File: src/rtl/srp16_boot_loader_if.sv
// rtl/srp16_boot_loader_if.sv - byte-stream and memory-write bundle for the SRP16 boot loader
//
// Purpose: groups the loader's byte-input handshake and its memory/core-control
// outputs so the loader and its byte source share one connection.
// Signals:
//   rx_data[7:0]   image byte from the source
//   rx_valid       rx_data valid this cycle
//   rx_ready       loader can take a byte this cycle
//   mem_addr       memory word address for the write
//   mem_wdata      memory write data
//   mem_we         one-cycle write strobe per word
//   core_reset     reset to the SRP16 core
//   done           image loaded, core released
//   error          checksum mismatch (checksum build only)
// Modports: slave = the loader, master = the byte source / memory side.
interface srp16_boot_loader_if #(
  parameter int ADDR_WIDTH = 16
);
  logic [7:0]            rx_data;
  logic                  rx_valid;
  logic                  rx_ready;
  logic [ADDR_WIDTH-1:0] mem_addr;
  logic [15:0]           mem_wdata;
  logic                  mem_we;
  logic                  core_reset;
  logic                  done;
  logic                  error;

  modport slave (
    input  rx_data, rx_valid,
    output rx_ready, mem_addr, mem_wdata, mem_we, core_reset, done, error
  );

  modport master (
    output rx_data, rx_valid,
    input  rx_ready, mem_addr, mem_wdata, mem_we, core_reset, done, error
  );
endinterface

File: src/rtl/srp16_boot_loader.sv
// rtl/srp16_boot_loader.sv - streams a little-endian program image into SRP16 memory
//
// Purpose: accepts addr_lo, addr_hi, count_lo, count_hi, then count words as
// lo,hi byte pairs; writes each word to consecutive addresses and keeps the
// core in reset until the whole image has been written.
// Ports:
//   clk    system clock, all state on the rising edge
//   reset  synchronous, active-high
//   bus    srp16_boot_loader_if.slave (rx_data/rx_valid/rx_ready in,
//          mem_addr/mem_wdata/mem_we, core_reset, done, error out)
// Configuration: define SRP16_BOOT_CHECKSUM_EN to require a trailing XOR
// checksum byte; a mismatch parks the loader in ERROR with the core held.
module srp16_boot_loader #(
  parameter int ADDR_WIDTH = 16
) (
  input  logic                   clk,
  input  logic                   reset,
  srp16_boot_loader_if.slave     bus
);

  typedef enum logic [3:0] {
    S_ADDR_LO,
    S_ADDR_HI,
    S_CNT_LO,
    S_CNT_HI,
    S_DATA_LO,
    S_DATA_HI,
    S_WRITE,
    S_RUN
`ifdef SRP16_BOOT_CHECKSUM_EN
    , S_CHK,
    S_ERROR
`endif
  } state_t;

  state_t                state;
  logic [ADDR_WIDTH-1:0] addr;
  logic [15:0]           count;
  logic [7:0]            lo_byte;   // low byte of whichever 16-bit field is in flight
  logic                  accept;
  logic [15:0]           hdr_word;

  assign accept   = bus.rx_valid & bus.rx_ready;
  assign hdr_word = {bus.rx_data, lo_byte};

`ifdef SRP16_BOOT_CHECKSUM_EN
  logic [7:0] csum;
`else
  assign bus.error = 1'b0;
`endif

  always_ff @(posedge clk) begin
    if (reset) begin
      state          <= S_ADDR_LO;
      addr           <= '0;
      count          <= '0;
      lo_byte        <= '0;
      bus.rx_ready   <= 1'b1;
      bus.mem_we     <= 1'b0;
      bus.mem_addr   <= '0;
      bus.mem_wdata  <= '0;
      bus.core_reset <= 1'b1;
      bus.done       <= 1'b0;
`ifdef SRP16_BOOT_CHECKSUM_EN
      csum           <= '0;
      bus.error      <= 1'b0;
`endif
    end else begin
      case (state)
        S_WRITE: begin
          bus.mem_we <= 1'b0;
          addr       <= addr + 1'b1;        // wraps modulo 2^ADDR_WIDTH
          count      <= count - 16'd1;
          if (count == 16'd1) begin
`ifdef SRP16_BOOT_CHECKSUM_EN
            state          <= S_CHK;
            bus.rx_ready   <= 1'b1;
`else
            state          <= S_RUN;
            bus.core_reset <= 1'b0;
            bus.done       <= 1'b1;
`endif
          end else begin
            state        <= S_DATA_LO;
            bus.rx_ready <= 1'b1;
          end
        end

        default: begin
          if (accept) begin
`ifdef SRP16_BOOT_CHECKSUM_EN
            // the checksum byte itself is not folded into the running XOR
            if (state != S_CHK) csum <= csum ^ bus.rx_data;
`endif
            case (state)
              S_ADDR_LO: begin
                lo_byte <= bus.rx_data;
                state   <= S_ADDR_HI;
              end
              S_ADDR_HI: begin
                addr  <= ADDR_WIDTH'(hdr_word);
                state <= S_CNT_LO;
              end
              S_CNT_LO: begin
                lo_byte <= bus.rx_data;
                state   <= S_CNT_HI;
              end
              S_CNT_HI: begin
                count <= hdr_word;
                if (hdr_word == 16'd0) begin
`ifdef SRP16_BOOT_CHECKSUM_EN
                  state          <= S_CHK;
`else
                  state          <= S_RUN;
                  bus.rx_ready   <= 1'b0;
                  bus.core_reset <= 1'b0;
                  bus.done       <= 1'b1;
`endif
                end else begin
                  state <= S_DATA_LO;
                end
              end
              S_DATA_LO: begin
                lo_byte <= bus.rx_data;
                state   <= S_DATA_HI;
              end
              S_DATA_HI: begin
                bus.mem_addr  <= addr;
                bus.mem_wdata <= hdr_word;
                bus.mem_we    <= 1'b1;
                bus.rx_ready  <= 1'b0;
                state         <= S_WRITE;
              end
`ifdef SRP16_BOOT_CHECKSUM_EN
              S_CHK: begin
                bus.rx_ready <= 1'b0;
                if (bus.rx_data == csum) begin
                  state          <= S_RUN;
                  bus.core_reset <= 1'b0;
                  bus.done       <= 1'b1;
                end else begin
                  state     <= S_ERROR;
                  bus.error <= 1'b1;
                end
              end
`endif
              default: ;
            endcase
          end
        end
      endcase
    end
  end

endmodule

File: src/flat_wrapper.sv
// flat-port wrapper written by rule: the top's interface ports become plain ports
module srp16_boot_loader_flat 
#(
  parameter int ADDR_WIDTH = 16
)
  (clk, reset, bus_rx_data, bus_rx_valid, bus_rx_ready, bus_mem_addr, bus_mem_wdata, bus_mem_we, bus_core_reset, bus_done, bus_error);
  srp16_boot_loader_if #(.ADDR_WIDTH(ADDR_WIDTH)) bus_i ();
  input  logic clk;
  input  logic reset;
  input wire logic [$bits(bus_i.rx_data)-1:0] bus_rx_data;
  input wire logic [$bits(bus_i.rx_valid)-1:0] bus_rx_valid;
  output wire logic [$bits(bus_i.rx_ready)-1:0] bus_rx_ready;
  output wire logic [$bits(bus_i.mem_addr)-1:0] bus_mem_addr;
  output wire logic [$bits(bus_i.mem_wdata)-1:0] bus_mem_wdata;
  output wire logic [$bits(bus_i.mem_we)-1:0] bus_mem_we;
  output wire logic [$bits(bus_i.core_reset)-1:0] bus_core_reset;
  output wire logic [$bits(bus_i.done)-1:0] bus_done;
  output wire logic [$bits(bus_i.error)-1:0] bus_error;
  assign bus_i.rx_data = bus_rx_data;
  assign bus_i.rx_valid = bus_rx_valid;
  assign bus_rx_ready = bus_i.rx_ready;
  assign bus_mem_addr = bus_i.mem_addr;
  assign bus_mem_wdata = bus_i.mem_wdata;
  assign bus_mem_we = bus_i.mem_we;
  assign bus_core_reset = bus_i.core_reset;
  assign bus_done = bus_i.done;
  assign bus_error = bus_i.error;
  srp16_boot_loader #(.ADDR_WIDTH(ADDR_WIDTH)) u_core (.clk(clk), .reset(reset), .bus(bus_i));
endmodule
File: config.mk
export PLATFORM = ihp-sg13g2
export DESIGN_NAME = srp16_boot_loader_flat
export DESIGN_NICKNAME = d
export VERILOG_FILES = /design/src/rtl/srp16_boot_loader_if.sv /design/src/rtl/srp16_boot_loader.sv /design/src/flat_wrapper.sv
export SDC_FILE = /design/constraint.sdc
export NUM_CORES = 1
export LEC_CHECK = 0
export BUFFER_PORTS_ARGS = -buffer_cell sg13g2_buf_4
export CORE_UTILIZATION = 40
export DETAILED_ROUTE_END_ITERATION = 10
export GPL_TIMING_DRIVEN = 0
export SETUP_SLACK_MARGIN = 0.15
export SYNTH_ARGS = -nofsm -noshare
export SYNTH_HDL_FRONTEND = slang
export SYNTH_SLANG_ARGS = --single-unit
File: constraint.sdc
create_clock -name clk -period 1.16 [get_ports clk]
set_input_delay 0.232 -clock clk [delete_from_list [all_inputs] [get_ports clk]]
set_output_delay 0.232 -clock clk [all_outputs]
set_load 0.01 [all_outputs]
* Yosys cells after proc, flatten, opt, wreduce, memory -nomap -nowiden
Index checks and enable logic that the tools add are counted.
Word-level totals: memory bits (writable) 0, latch bits 0, memories kept 0, flip-flop bits (word level) 80, input port bits 11, ROM bits 0
Cells by class: divide/modulo/power cells 0, equality and inequality tests 10, reduce and logical (&&, ||, !) cells 18, muxes and demuxes 25, bitwise logic cells 2, add/sub/neg operators 2, multiply operators 0, order comparisons 0, shifts and indexed selects 0
Operators with widths (number):
- two-way mux 16 bit | 6
- case mux 4 bit (6 select lines) | 1
- adder 16 x 1 -> 16 bit, second input constant | 1
- equality test 16 x 1 -> 1 bit, second input constant | 1
- zero test 16 bit | 1
- subtractor 16 x 1 -> 16 bit, second input constant | 1
- two-way mux 1 bit | 13
- equality test 4 x 3 -> 1 bit, second input constant | 3
- equality test 4 x 2 -> 1 bit, second input constant | 2
- two-way mux 4 bit | 2
- AND reduction 2 bit | 4
- AND reduction 4 bit | 2
- nonzero test 2 bit | 4
- nonzero test 7 bit | 1
- AND reduction 3 bit | 2
- equality test 4 x 1 -> 1 bit, second input constant | 1
- zero test 4 bit | 1
- two-way mux 2 bit | 2
- inequality test 3 x 2 -> 1 bit, second input constant | 1
- nonzero test 3 bit | 1
- OR reduction 3 bit | 1
- inequality test 2 x 1 -> 1 bit, second input constant | 1
- inequality test 2 bit, second input constant | 1
- case mux 1 bit (2 select lines) | 1
- 3 further kinds | 3

* Longest topological paths before layout
Gate-level depths: netlist of run 1.
depth after elaboration 5, depth in mapped cells 8, depth with buffers taken out 5

* Worst setup path after synthesis of run 1
OpenSTA, ideal clock, no wires.
path kind register to register, start point register u_core.addr[4], end point register u_core.addr[15], path buffers 0, arrival 1.009 ns, library setup time 0.120 ns, period minus slack after synthesis 1.128 ns, required time 1.040 ns, stages on the path, launching flop included 6, setup slack 0.032 ns, cells stage by stage dfrbpq_1 -> nand4_1 -> nor3_2 -> nand4_1 -> or4_1 -> nand3_1
On the way: word-level cells in the longest chain between the ends 2
RTL lines:
- start: declaration | RTL line srp16_boot_loader.sv:37 | logic [ADDR_WIDTH-1:0] addr;
- start signal: assignment | RTL line srp16_boot_loader.sv:72 | addr <= addr + 1'b1;
- start signal: assignment | RTL line srp16_boot_loader.sv:101 | addr <= ADDR_WIDTH'(hdr_word);
- adder 16 x 1 -> 16 bit | RTL line srp16_boot_loader.sv:72
- two-way mux 16 bit | RTL line srp16_boot_loader.sv:69 | case (state)
No other way between the ends. A chain may end at the register's enable or synchronous reset.

* Final worst setup path of run 1
start point register u_core.state[2], end point register u_core.count[14]
On the way: word-level cells in the longest chain between the ends 3, elaborated cells between the ends (all ways) 6
RTL lines:
- start: declaration | RTL line srp16_boot_loader.sv:36 | state_t state;
- start signal: assignment | RTL line srp16_boot_loader.sv:54 | state <= S_ADDR_LO;
- start signal: assignment | RTL line srp16_boot_loader.sv:79 | state <= S_RUN;
- start signal: assignment | RTL line srp16_boot_loader.sv:84 | state <= S_DATA_LO;
- equality test 4 x 3 -> 1 bit / equality test 4 x 2 -> 1 bit (equally long branches) | RTL line srp16_boot_loader.sv:69, srp16_boot_loader.sv:95
- nonzero test 2 bit (no line)
- AND reduction 2 bit (no line)
- end signal: assignment | RTL line srp16_boot_loader.sv:73 | count <= count - 16'd1;
- end signal: assignment | RTL line srp16_boot_loader.sv:109 | count <= hdr_word;
- end: declaration | RTL line srp16_boot_loader.sv:38 | logic [15:0] count;
Several ways; a longest one is shown, not always the timed one.

==> results of run 1 <==
how the worst min path moves through the flow:
stage / startpoint / to / slack (ns) / cells past startpoint
finish: bus_rx_data[0] / u_core.bus.mem_wdata[8] / 0.09 / 3
global route: bus_rx_data[7] / u_core.bus.mem_wdata[15] / 0.07 / 3
CTS: bus_rx_data[7] / u_core.bus.mem_wdata[15] / 0.08 / 3
detailed placement: u_core.bus.mem_addr[7] / u_core.bus.mem_addr[7] / 0.29 / 2
global placement: u_core.bus.done / u_core.bus.done / 0.29 / 2
floorplan: u_core.count[13] / u_core.count[13] / 0.29 / 2
per-layer routing:
| layer | GRT usage | up-vias | wire [µm] |
|---|---|---|---|
| Metal5 | 0 | - | 77 |
| Metal4 | 0.0117 | 10 | 1630 |
| Metal3 | 0.132 | 244 | 8060 |
| Metal2 | 0.226 | 2017 | 10000 |
| Metal1 | - | 2169 | - |
flip-flops by register name (all words and copies together), names as in the netlist:
register / flops
u_core.bus.mem_we: 1
u_core.bus.core_reset: 1
u_core.addr: 16
u_core.bus.mem_addr: 16
u_core.state: 3
u_core.bus.rx_ready: 1
u_core.count: 16
u_core.lo_byte: 8
u_core.bus.done: 1
u_core.bus.mem_wdata: 16
layout make-up:
cell class / instances / share of cell area
Clock buffer: 17 / 0.0334
Sequential cell: 79 / 0.331
Buffer: 38 / 0.0577
Clock inverter: 1 / 0.000464
Inverter: 11 / 0.00511
Tie cell: 80 / 0.0495
Timing Repair Buffer: 145 / 0.197
Multi-Input combinational cell: 361 / 0.326
repair_timing:
| action | CTS | global route |
|---|---|---|
| pin swaps | 55 | 51 |
| gates resized for setup | 181 | 71 |
| endpoints found under the hold margin | 0 | 0 |
| endpoints found under the setup margin | 78 | 78 |
| setup buffers | 50 | 22 |
critical path: stages (launching register included):
cell and delay (ns):
dfrbpq_1 0.19, buf_8 0.08, buf_16 0.06, and2_1 0.09, buf_2 0.08, nor2b_2 0.13
buf_2 0.10, buf_8 0.07, buf_16 0.07, nand3b_1 0.10, mux2_1 0.16, a21oi_2 0.06
stage by stage:
stage               hold WS (ns)  TNS [ns]  worst slack, ns
detailed placement         0.294    -27.38           -0.631
finish                    0.0941     -4.07           -0.166
global placement           0.287     -9.04           -0.280
CTS                       0.0797    -0.977          -0.0938
floorplan                  0.291         0           0.0345
global route              0.0684     -7.07           -0.234
kinds of logic (layout without fill, tap and decap cells):
kind of cell | Yosys count | after routing | synth area share
simple gates | 222 | 222 | 0.252
compound gates | 135 | 135 | 0.173
flops | 79 | 79 | 0.514
buf+inv | 49 | 212 | 0.0503
other cells | 2 | 80 | 0.00193
xor+xnor | 2 | 2 | 0.00385
mux | 2 | 2 | 0.00482
placed cells by master, fill, tap and decap left out, types with 22 or more instances in the layout:
cell type	synthesis	routed
tiehi	1	79
dfrbpq_1	79	71
buf_1	28	61
buf_8	1	52
nand2_1	96	50
buf_4	2	48
nand2_2	0	46
a21oi_2	0	43
a21oi_1	80	37
nor2_1	38	33
o21ai_1	24	24
a22oi_1	22	22
power by group through the flow:
stage          Sequential, µW  Combinational [µW]  Clock, µW
3_3_place_gp             3820                 292          0
2_1_floorplan            3800                 206          0
5_1_grt                  3790                 532       1900
3_5_place_dp             3820                 314          0
6_report                 3780                 496       1770
4_1_cts                  3780                 444       1790
==> summary.txt, run 1 <==
Clocking
  • Worst-path clk slew: 0.03 ns
  • CTS Buffer Depth: 2
  • CTS tree: built
  • H-tree Lvls: 4
  • Hold Buf Count CTS: 0
  • Clk sinks: 79
  • Num CTS Buffers: 17
  • Clk Latency, worst-skew pair: 0.33 ns
  • Root Buffer Master: buf_4

Global routing
  • Remaining Overflow, GRT: 0
  • Largest net degree at the start of global routing: 17
  • Initial antenna violation count: 0
  • Tot GR Track Use: 0.0897
  • First-pass GRT wire length: 29.7 mm
  • Vias in the first global route: 4,328

Setup path
  • Critical setup path kind: reg2reg
  • Crit path launch type: flip-flop
  • Worst path required time: 1.37 ns
  • Worst reg2reg path depth: 11
  • Critical Path Sink: u_core.count[14]
  • Crit path max fanout: 8
  • Worst setup EP type: flip-flop
  • Crit path from: u_core.state[2]
  • FF-to-FF End: u_core.count[14]
  • Reg2Reg Setup Slack: -0.17 ns
  • Reg-to-Reg Start: u_core.state[2]
  • WP data arrival: 1.53 ns

Floorplan
  • Tap cell count: 0
  • Initial core utilization: 0.416
  • Die Height: 172 µm
  • Row count: 35
  • I/O Pins: 48
  • Area of the die: 29,700 µm²
  • Die X: 172 µm
  • Core Area: 18,100 µm²

Power
  • Clock power frac: 0.292
  • Switching part of the total: 0.172
  • Comb pwr share: 0.082
  • Seq pwr share: 0.626
  • PD cells: 516 nW/µm²
  • Leakage: 0.512 µW
  • Max VDD drop: 0.0120 V
  • Switch Pwr: 1040 µW
  • Final total power: 6050 µW
  • Pint: 5010 µW

Yosys
  • Register area share after synthesis: 0.514
  • Cell accounting for the most synthesized area: dfrbpq_1
  • Area contributors post-synth: dfrbpq_1 51%, a21oi_1 9.6%, nand2_1 9.2%
  • Top cell type's share of synthesized area: 0.514
  • Synth unique cells: 33
  • Most used DFF post-synth: dfrbpq_1
  • Synth cell count leaders: 96 x nand2_1, 80 x a21oi_1, 79 x dfrbpq_1
  • Cells after Synth: 491
  • Synth Area per Inst: 15.4 µm²
  • Top-count cell post-synth: nand2_1
  • Synthesis Warnings: 1
  • Synth Register Bits: 79
  • Synth Cell Area: 7540 µm²

Outcome
  • Status: finished with violations
  • Failing checks: max-fanout violations, negative setup slack

Timing
  • Max Freq: 754 MHz
  • Final setup violating endpoints: 42
  • Final Hold Viols: 0
  • RSZ-0062 raised after global routing: yes
  • Max-fanout violation count: 1
  • Final Skew: 0.00538 ns
  • Final slew viol count: 0
  • Fin worst setup slack: -0.166 ns
  • Worst-margin pin slew: 0.275 ns
  • Fin crit share: 1.14
  • Tmin final: 1.33 ns
  • Max-slew headroom: 0.890

Place
  • Routability cong.: 0.473
  • Dpl cell area: 9070 µm²
  • Inst Count DP: 642
  • Post-DP HPWL: 13.5 mm
  • PortBufs: 45

Finish
  • Fin area: 11,700 µm²
  • Multi-input gate area: 3820 µm²
  • Ratio of cells with drive above 1 in the final layout: 0.362
  • Final Instance Count excl. Fillers: 732
  • Fin nets: 744
  • Syn-to-layout area delta: 55.6%
  • Seq. cell area: 3880 µm²
  • # fillers: 840
  • Fin util: 0.648
  • Ant diodes: 0

Route
  • Drt drc: 0
  • Initial drt markers: 464
  • DR WL/cell: 27.0 µm
  • WL final: 19.8 mm
  • Vias: 4,440
  • Initial DRT Pass Iterations: 5
  • Vias/cell: 6.07
  • Routed Antenna Nets: 0

Min path
  • Hold Path Class: in2reg

Job
  • Max_cap viols: 0
No activity file was read; power rests on OpenSTA's default activity.
==> run 2, diff against run 1 <==
--- a/config.mk
+++ b/config.mk
@@ -5,7 +5,7 @@
 export SDC_FILE = /design/constraint.sdc
 export NUM_CORES = 1
 export LEC_CHECK = 0
-export BUFFER_PORTS_ARGS = -buffer_cell sg13g2_buf_4
+export BUFFER_PORTS_ARGS = -buffer_cell sg13g2_buf_2
 export CORE_UTILIZATION = 40
 export DETAILED_ROUTE_END_ITERATION = 10
 export GPL_TIMING_DRIVEN = 0
@@ -13,3 +13,4 @@
 export SYNTH_ARGS = -nofsm -noshare
 export SYNTH_HDL_FRONTEND = slang
 export SYNTH_SLANG_ARGS = --single-unit
+export TNS_END_PERCENT = 30
==> summary.txt, run 2 (synthesized netlist as in run 1, its figures left out) <==
Route
  • Routed Antenna Nets: 0
  • WL final: 19.1 mm
  • Vias: 4,281
  • Initial drt markers: 352
  • Initial DRT Pass Iterations: 5
  • DR WL/cell: 27.0 µm
  • Drt drc: 0
  • Vias/cell: 6.07

Timing
  • Final setup violating endpoints: 39
  • Tmin final: 1.29 ns
  • Fin worst setup slack: -0.129 ns
  • Final slew viol count: 0
  • Max Freq: 776 MHz
  • Worst-margin pin slew: 0.300 ns
  • Fin crit share: 1.11
  • RSZ-0062 raised after global routing: yes
  • Final Skew: 0.00822 ns
  • Max-slew headroom: 0.880
  • Final Hold Viols: 0
  • Max-fanout violation count: 1

Global routing
  • First-pass GRT wire length: 28.6 mm
  • Initial antenna violation count: 0
  • Busiest grt layer: Metal2
  • Tot GR Track Use: 0.0878
  • Largest net degree at the start of global routing: 17
  • GR Layer Usage Metal4: 0.00706
  • Metal2 Use GR: 0.218
  • Remaining Overflow, GRT: 0
  • Vias in the first global route: 4,022
  • Metal3 usage: 0.135

Finish
  • Most frequent cells in the layout: 82 x nand2_1, 79 x tiehi, 76 x dfrbpq_1
  • Syn-to-layout area delta: 40.5%
  • Seq. cell area: 3880 µm²
  • # fillers: 986
  • Fin nets: 717
  • Ratio of cells with drive above 1 in the final layout: 0.250
  • Multi-input gate area: 3480 µm²
  • Ant diodes: 0
  • Final Instance Count excl. Fillers: 705
  • Commonest non-fill, non-tap cell in the layout: nand2_1

Setup path
  • Slowest cell on the critical path: dfrbpq_1
  • Crit path launch type: flip-flop
  • Worst path required time: 1.38 ns
  • Reg-to-Reg Start: u_core.state[0]
  • Crit path cell chain: buf_8 -> buf_16 -> nand3_1 -> buf_2 -> nor3_2 -> nor2_2 -> buf_8 -> buf_16 -> a221oi_1 -> nor2_1
  • WP data arrival: 1.51 ns
  • Worst setup EP type: flip-flop
  • Critical setup path kind: reg2reg
  • Crit path max fanout: 8
  • CP peak stage delay: 0.19 ns
  • Crit path from: u_core.state[0]

Power
  • Leakage: 0.541 µW
  • Max VDD drop: 0.0183 V
  • PD cells: 568 nW/µm²

Min path
  • HP Start: bus_rx_data[0]
  • Hold Path Class: in2reg

Clocking
  • Clk sinks: 79
  • Num CTS Buffers: 17
  • CTS tree: built
  • Hold Buf Count CTS: 0
  • Root Buffer Master: buf_4
  • CTS Buffer Depth: 2
  • H-tree Lvls: 4
  • Worst-path clk slew: 0.04 ns
  • Clk Latency, worst-skew pair: 0.34 ns

Outcome
  • Failing checks: max-fanout violations, negative setup slack
  • Status: finished with violations

Floorplan
  • Core Area: 18,100 µm²
  • Die Height: 172 µm
  • I/O Pins: 48
  • Tap cell count: 0
  • Area of the die: 29,700 µm²
  • Die X: 172 µm
  • Initial core utilization: 0.416
  • Row count: 35

Place
  • Dpl ws: -0.688 ns
  • Inst Count DP: 642
  • PortBufs: 45
  • Routability cong.: 0.460
  • Post-DP HPWL: 13.5 mm

Job
  • Max_cap viols: 0
run 2: changes by cell type in the layout (fill, tap and decap cells not counted), moves of 8 or more:
cell | previous run | this run
buf_4 | 48 | 5
nand2_2 | 46 | 14
buf_1 | 61 | 48
buf_8 | 52 | 44
nand2_1 | 50 | 82
buf_2 | 21 | 64
a21oi_1 | 37 | 65
a21oi_2 | 43 | 15
run 2: layout make-up:
cell class / instances / area share
buffer: 38 / 0.0545
timing repair buffer: 118 / 0.153
clock buffer: 17 / 0.0370
tie: 80 / 0.0548
clock inverter: 1 / 0.000514
inverter: 11 / 0.00565
sequential: 79 / 0.366
multi-input combinational: 361 / 0.329
run 2: power breakdown:
group	switching, µW	internal [µW]	total (µW)
registers	41.0	3740	3780
logic	247	196	442
clock network	746	1040	1790
total	1030	4980	6010
run 2: what timing repair did:
action,4_1_cts,5_1_grt
pin swaps,61,36
setup endpoints to repair,78,78
resized for setup,118,32
setup buffers,34,11
run 2: metrics by stage:
step           setup TNS, ns  hold slack (ns)   util  power [µW]  area [µm²]
2_1_floorplan              0            0.291      -        4000        8180
3_3_place_gp          -10.81            0.279  0.474        4100        8580
3_5_place_dp          -29.13            0.287  0.486        4120        8790
4_1_cts                -1.92            0.110  0.572        6010       10400
5_1_grt                -6.91            0.103  0.585        6210       10600
6_report               -2.74            0.126  0.585        6010       10600
run 2: worst paths after layout:
path              cells past startpoint                      end  slack, ns
setup / recovery                     10           u_core.addr[0]      -0.13
hold / removal                        3  u_core.bus.mem_wdata[8]       0.13
setup reg to reg                     10           u_core.addr[0]      -0.13
hold reg to reg                       2   u_core.bus.mem_addr[7]       0.29
run 2: worst max-delay path, delay by kind of cell, from the launching register on:
family / cells / cell delay, ns
buffers and inverters: 5 / 0.42
AND/OR/NAND/NOR: 4 / 0.38
flip-flops: 1 / 0.19
AO/OA/AOI/OAI: 1 / 0.17
run 2: metal layers:
layer	wire length, µm	vias up
Metal5	83	-
Metal4	1380	10
Metal3	8090	226
Metal2	9510	1920
Metal1	-	2125
==> run 3, diff against run 2 <==
--- a/config.mk
+++ b/config.mk
@@ -6,9 +6,10 @@
 export NUM_CORES = 1
 export LEC_CHECK = 0
 export BUFFER_PORTS_ARGS = -buffer_cell sg13g2_buf_2
-export CORE_UTILIZATION = 40
+export CORE_UTILIZATION = 53
 export DETAILED_ROUTE_END_ITERATION = 10
 export GPL_TIMING_DRIVEN = 0
+export PLACE_DENSITY = 0.78
 export SETUP_SLACK_MARGIN = 0.15
 export SYNTH_ARGS = -nofsm -noshare
 export SYNTH_HDL_FRONTEND = slang
==> summary.txt, run 3 (synthesized netlist as in run 1, its figures left out) <==
Outcome
  • Status: finished with violations
  • Failing checks: max-fanout violations, negative setup slack

Clocking
  • H-tree Lvls: 4
  • CTS Buffer Depth: 2
  • Worst-path clk slew: 0.03 ns
  • Root Buffer Master: buf_4
  • Hold Buf Count CTS: 0
  • Clk sinks: 79
  • Num CTS Buffers: 17
  • CTS tree: built
  • Clk Latency, worst-skew pair: 0.33 ns

Route
  • Drt drc: 0
  • Initial drt markers: 564
  • DR WL/cell: 27.4 µm
  • Routed Antenna Nets: 0
  • WL final: 19.2 mm
  • Wl on Metal2: 9.15 mm
  • Vias/cell: 6.37
  • Vias: 4,469
  • Initial DRT Pass Iterations: 5
  • Wire length on Metal3: 7.75 mm
  • Metal4 wire length: 2.25 mm

Floorplan
  • Row count: 31
  • Core Area: 13,900 µm²
  • Initial core utilization: 0.543
  • Area of the die: 23,800 µm²
  • Die Height: 154 µm
  • Die X: 154 µm
  • I/O Pins: 48
  • Tap cell count: 0

Setup path
  • Reg-to-Reg Start: u_core.state[0]
  • Crit path max-delay family: buffers and inverters
  • Crit path from: u_core.state[0]
  • Crit path cell chain: buf_8 -> buf_16 -> nand3_1 -> buf_2 -> nor3_2 -> buf_2 -> nor2_2 -> buf_1 -> o21ai_1 -> a21oi_2
  • Crit path launch type: flip-flop
  • CP peak stage delay: 0.19 ns
  • Critical setup path kind: reg2reg
  • CP most frequent cell: buf_2
  • Crit path max fanout: 7
  • Worst path required time: 1.36 ns
  • WP data arrival: 1.57 ns
  • Slowest cell on the critical path: dfrbpq_1
  • Worst setup EP type: flip-flop
  • Worst Path Buf+Inv: 5

Timing
  • Tmin final: 1.37 ns
  • Final setup violating endpoints: 38
  • Fin crit share: 1.18
  • RSZ-0062 raised after global routing: yes
  • Fin worst setup slack: -0.208 ns
  • Final Hold Viols: 0
  • Hold_ws: 0.135 ns
  • Max-fanout violation count: 1
  • Max-slew headroom: 0.884
  • Final slew viol count: 0
  • Worst-margin pin slew: 0.291 ns
  • Final Skew: 0.00421 ns
  • Max Freq: 731 MHz

Finish
  • Most frequent cells in the layout: 80 x nand2_1, 79 x tiehi, 77 x dfrbpq_1
  • Ratio of cells with drive above 1 in the final layout: 0.269
  • Ant diodes: 0
  • Commonest non-fill, non-tap cell in the layout: nand2_1
  • Syn-to-layout area delta: 39.0%
  • Fin nets: 714

Min path
  • HP Start: bus_rx_data[7]
  • Hold Path Class: in2reg

Global routing
  • Vias in the first global route: 4,147
  • First-pass GRT wire length: 28.6 mm
  • Largest net degree at the start of global routing: 17
  • Tot GR Track Use: 0.107
  • Initial antenna violation count: 0
  • Remaining Overflow, GRT: 0

Place
  • PortBufs: 45
  • Post-DP HPWL: 13.4 mm
  • Dpl ws: -0.637 ns
  • Routability cong.: 0.453

Power
  • PD cells: 569 nW/µm²
  • Max VDD drop: 0.00755 V
  • Leakage: 0.300 µW

Job
  • Max_cap viols: 0
## run 3: worst reg2reg max path, delay by kind of cell, from the launching register on
kind / cells / stage delay (ns)
flip-flops: 1 / 0.19
AO/OA/AOI/OAI: 2 / 0.22
AND/OR/NAND/NOR: 3 / 0.33
buffers and inverters: 5 / 0.49
## run 3: layout make-up
type / instances / area (µm²)
Multi-Input combinational cell: 361 / 3560
Clock inverter: 1 / 5.44
Clock buffer: 17 / 392
Fill cell: 551 / 3410
Sequential cell: 79 / 3870
Buffer: 38 / 550
Inverter: 11 / 59.9
Timing Repair Buffer: 115 / 1460
Tie cell: 80 / 581
## run 3: repair_timing
action,in CTS,in global routing
setup buffers,25,17
resized for setup,119,39
pin swaps,65,44
setup endpoints to repair,72,78
hold endpoints to repair,0,0
## run 3: report_power, final
group	total, µW	switching, µW	internal (µW)
registers	3780	42.4	3740
clock network	1750	707	1040
logic	427	250	178
total	5960	999	4960
## run 3: metal layers
metal,vias up,global-route usage,share of wire
Metal1,2122,-,-
Metal2,1988,0.278,0.48
Metal3,348,0.155,0.40
Metal4,11,0.00827,0.12
Metal5,-,0,0.0050
## run 3: final timing paths
| check | to | slack (ns) | depth (start not counted) |
|---|---|---|---|
| setup / recovery | u_core.count[1] | -0.21 | 10 |
| hold / removal | u_core.bus.mem_wdata[15] | 0.14 | 3 |
| setup reg to reg | u_core.count[1] | -0.21 | 10 |
| hold reg to reg | u_core.bus.mem_addr[5] | 0.29 | 2 |
## run 3: metrics by stage
step	utilization	total power [µW]	setup TNS (ns)	std cells	cell area, µm²
finish	0.754	5960	-4.08	702	10500
floorplan	-	4000	0	569	8180
CTS	0.729	5940	-1.93	685	10100
detailed placement	0.632	4120	-26.15	642	8790
global placement	0.618	4090	-9.50	614	8580
global route	0.754	6130	-6.87	702	10500
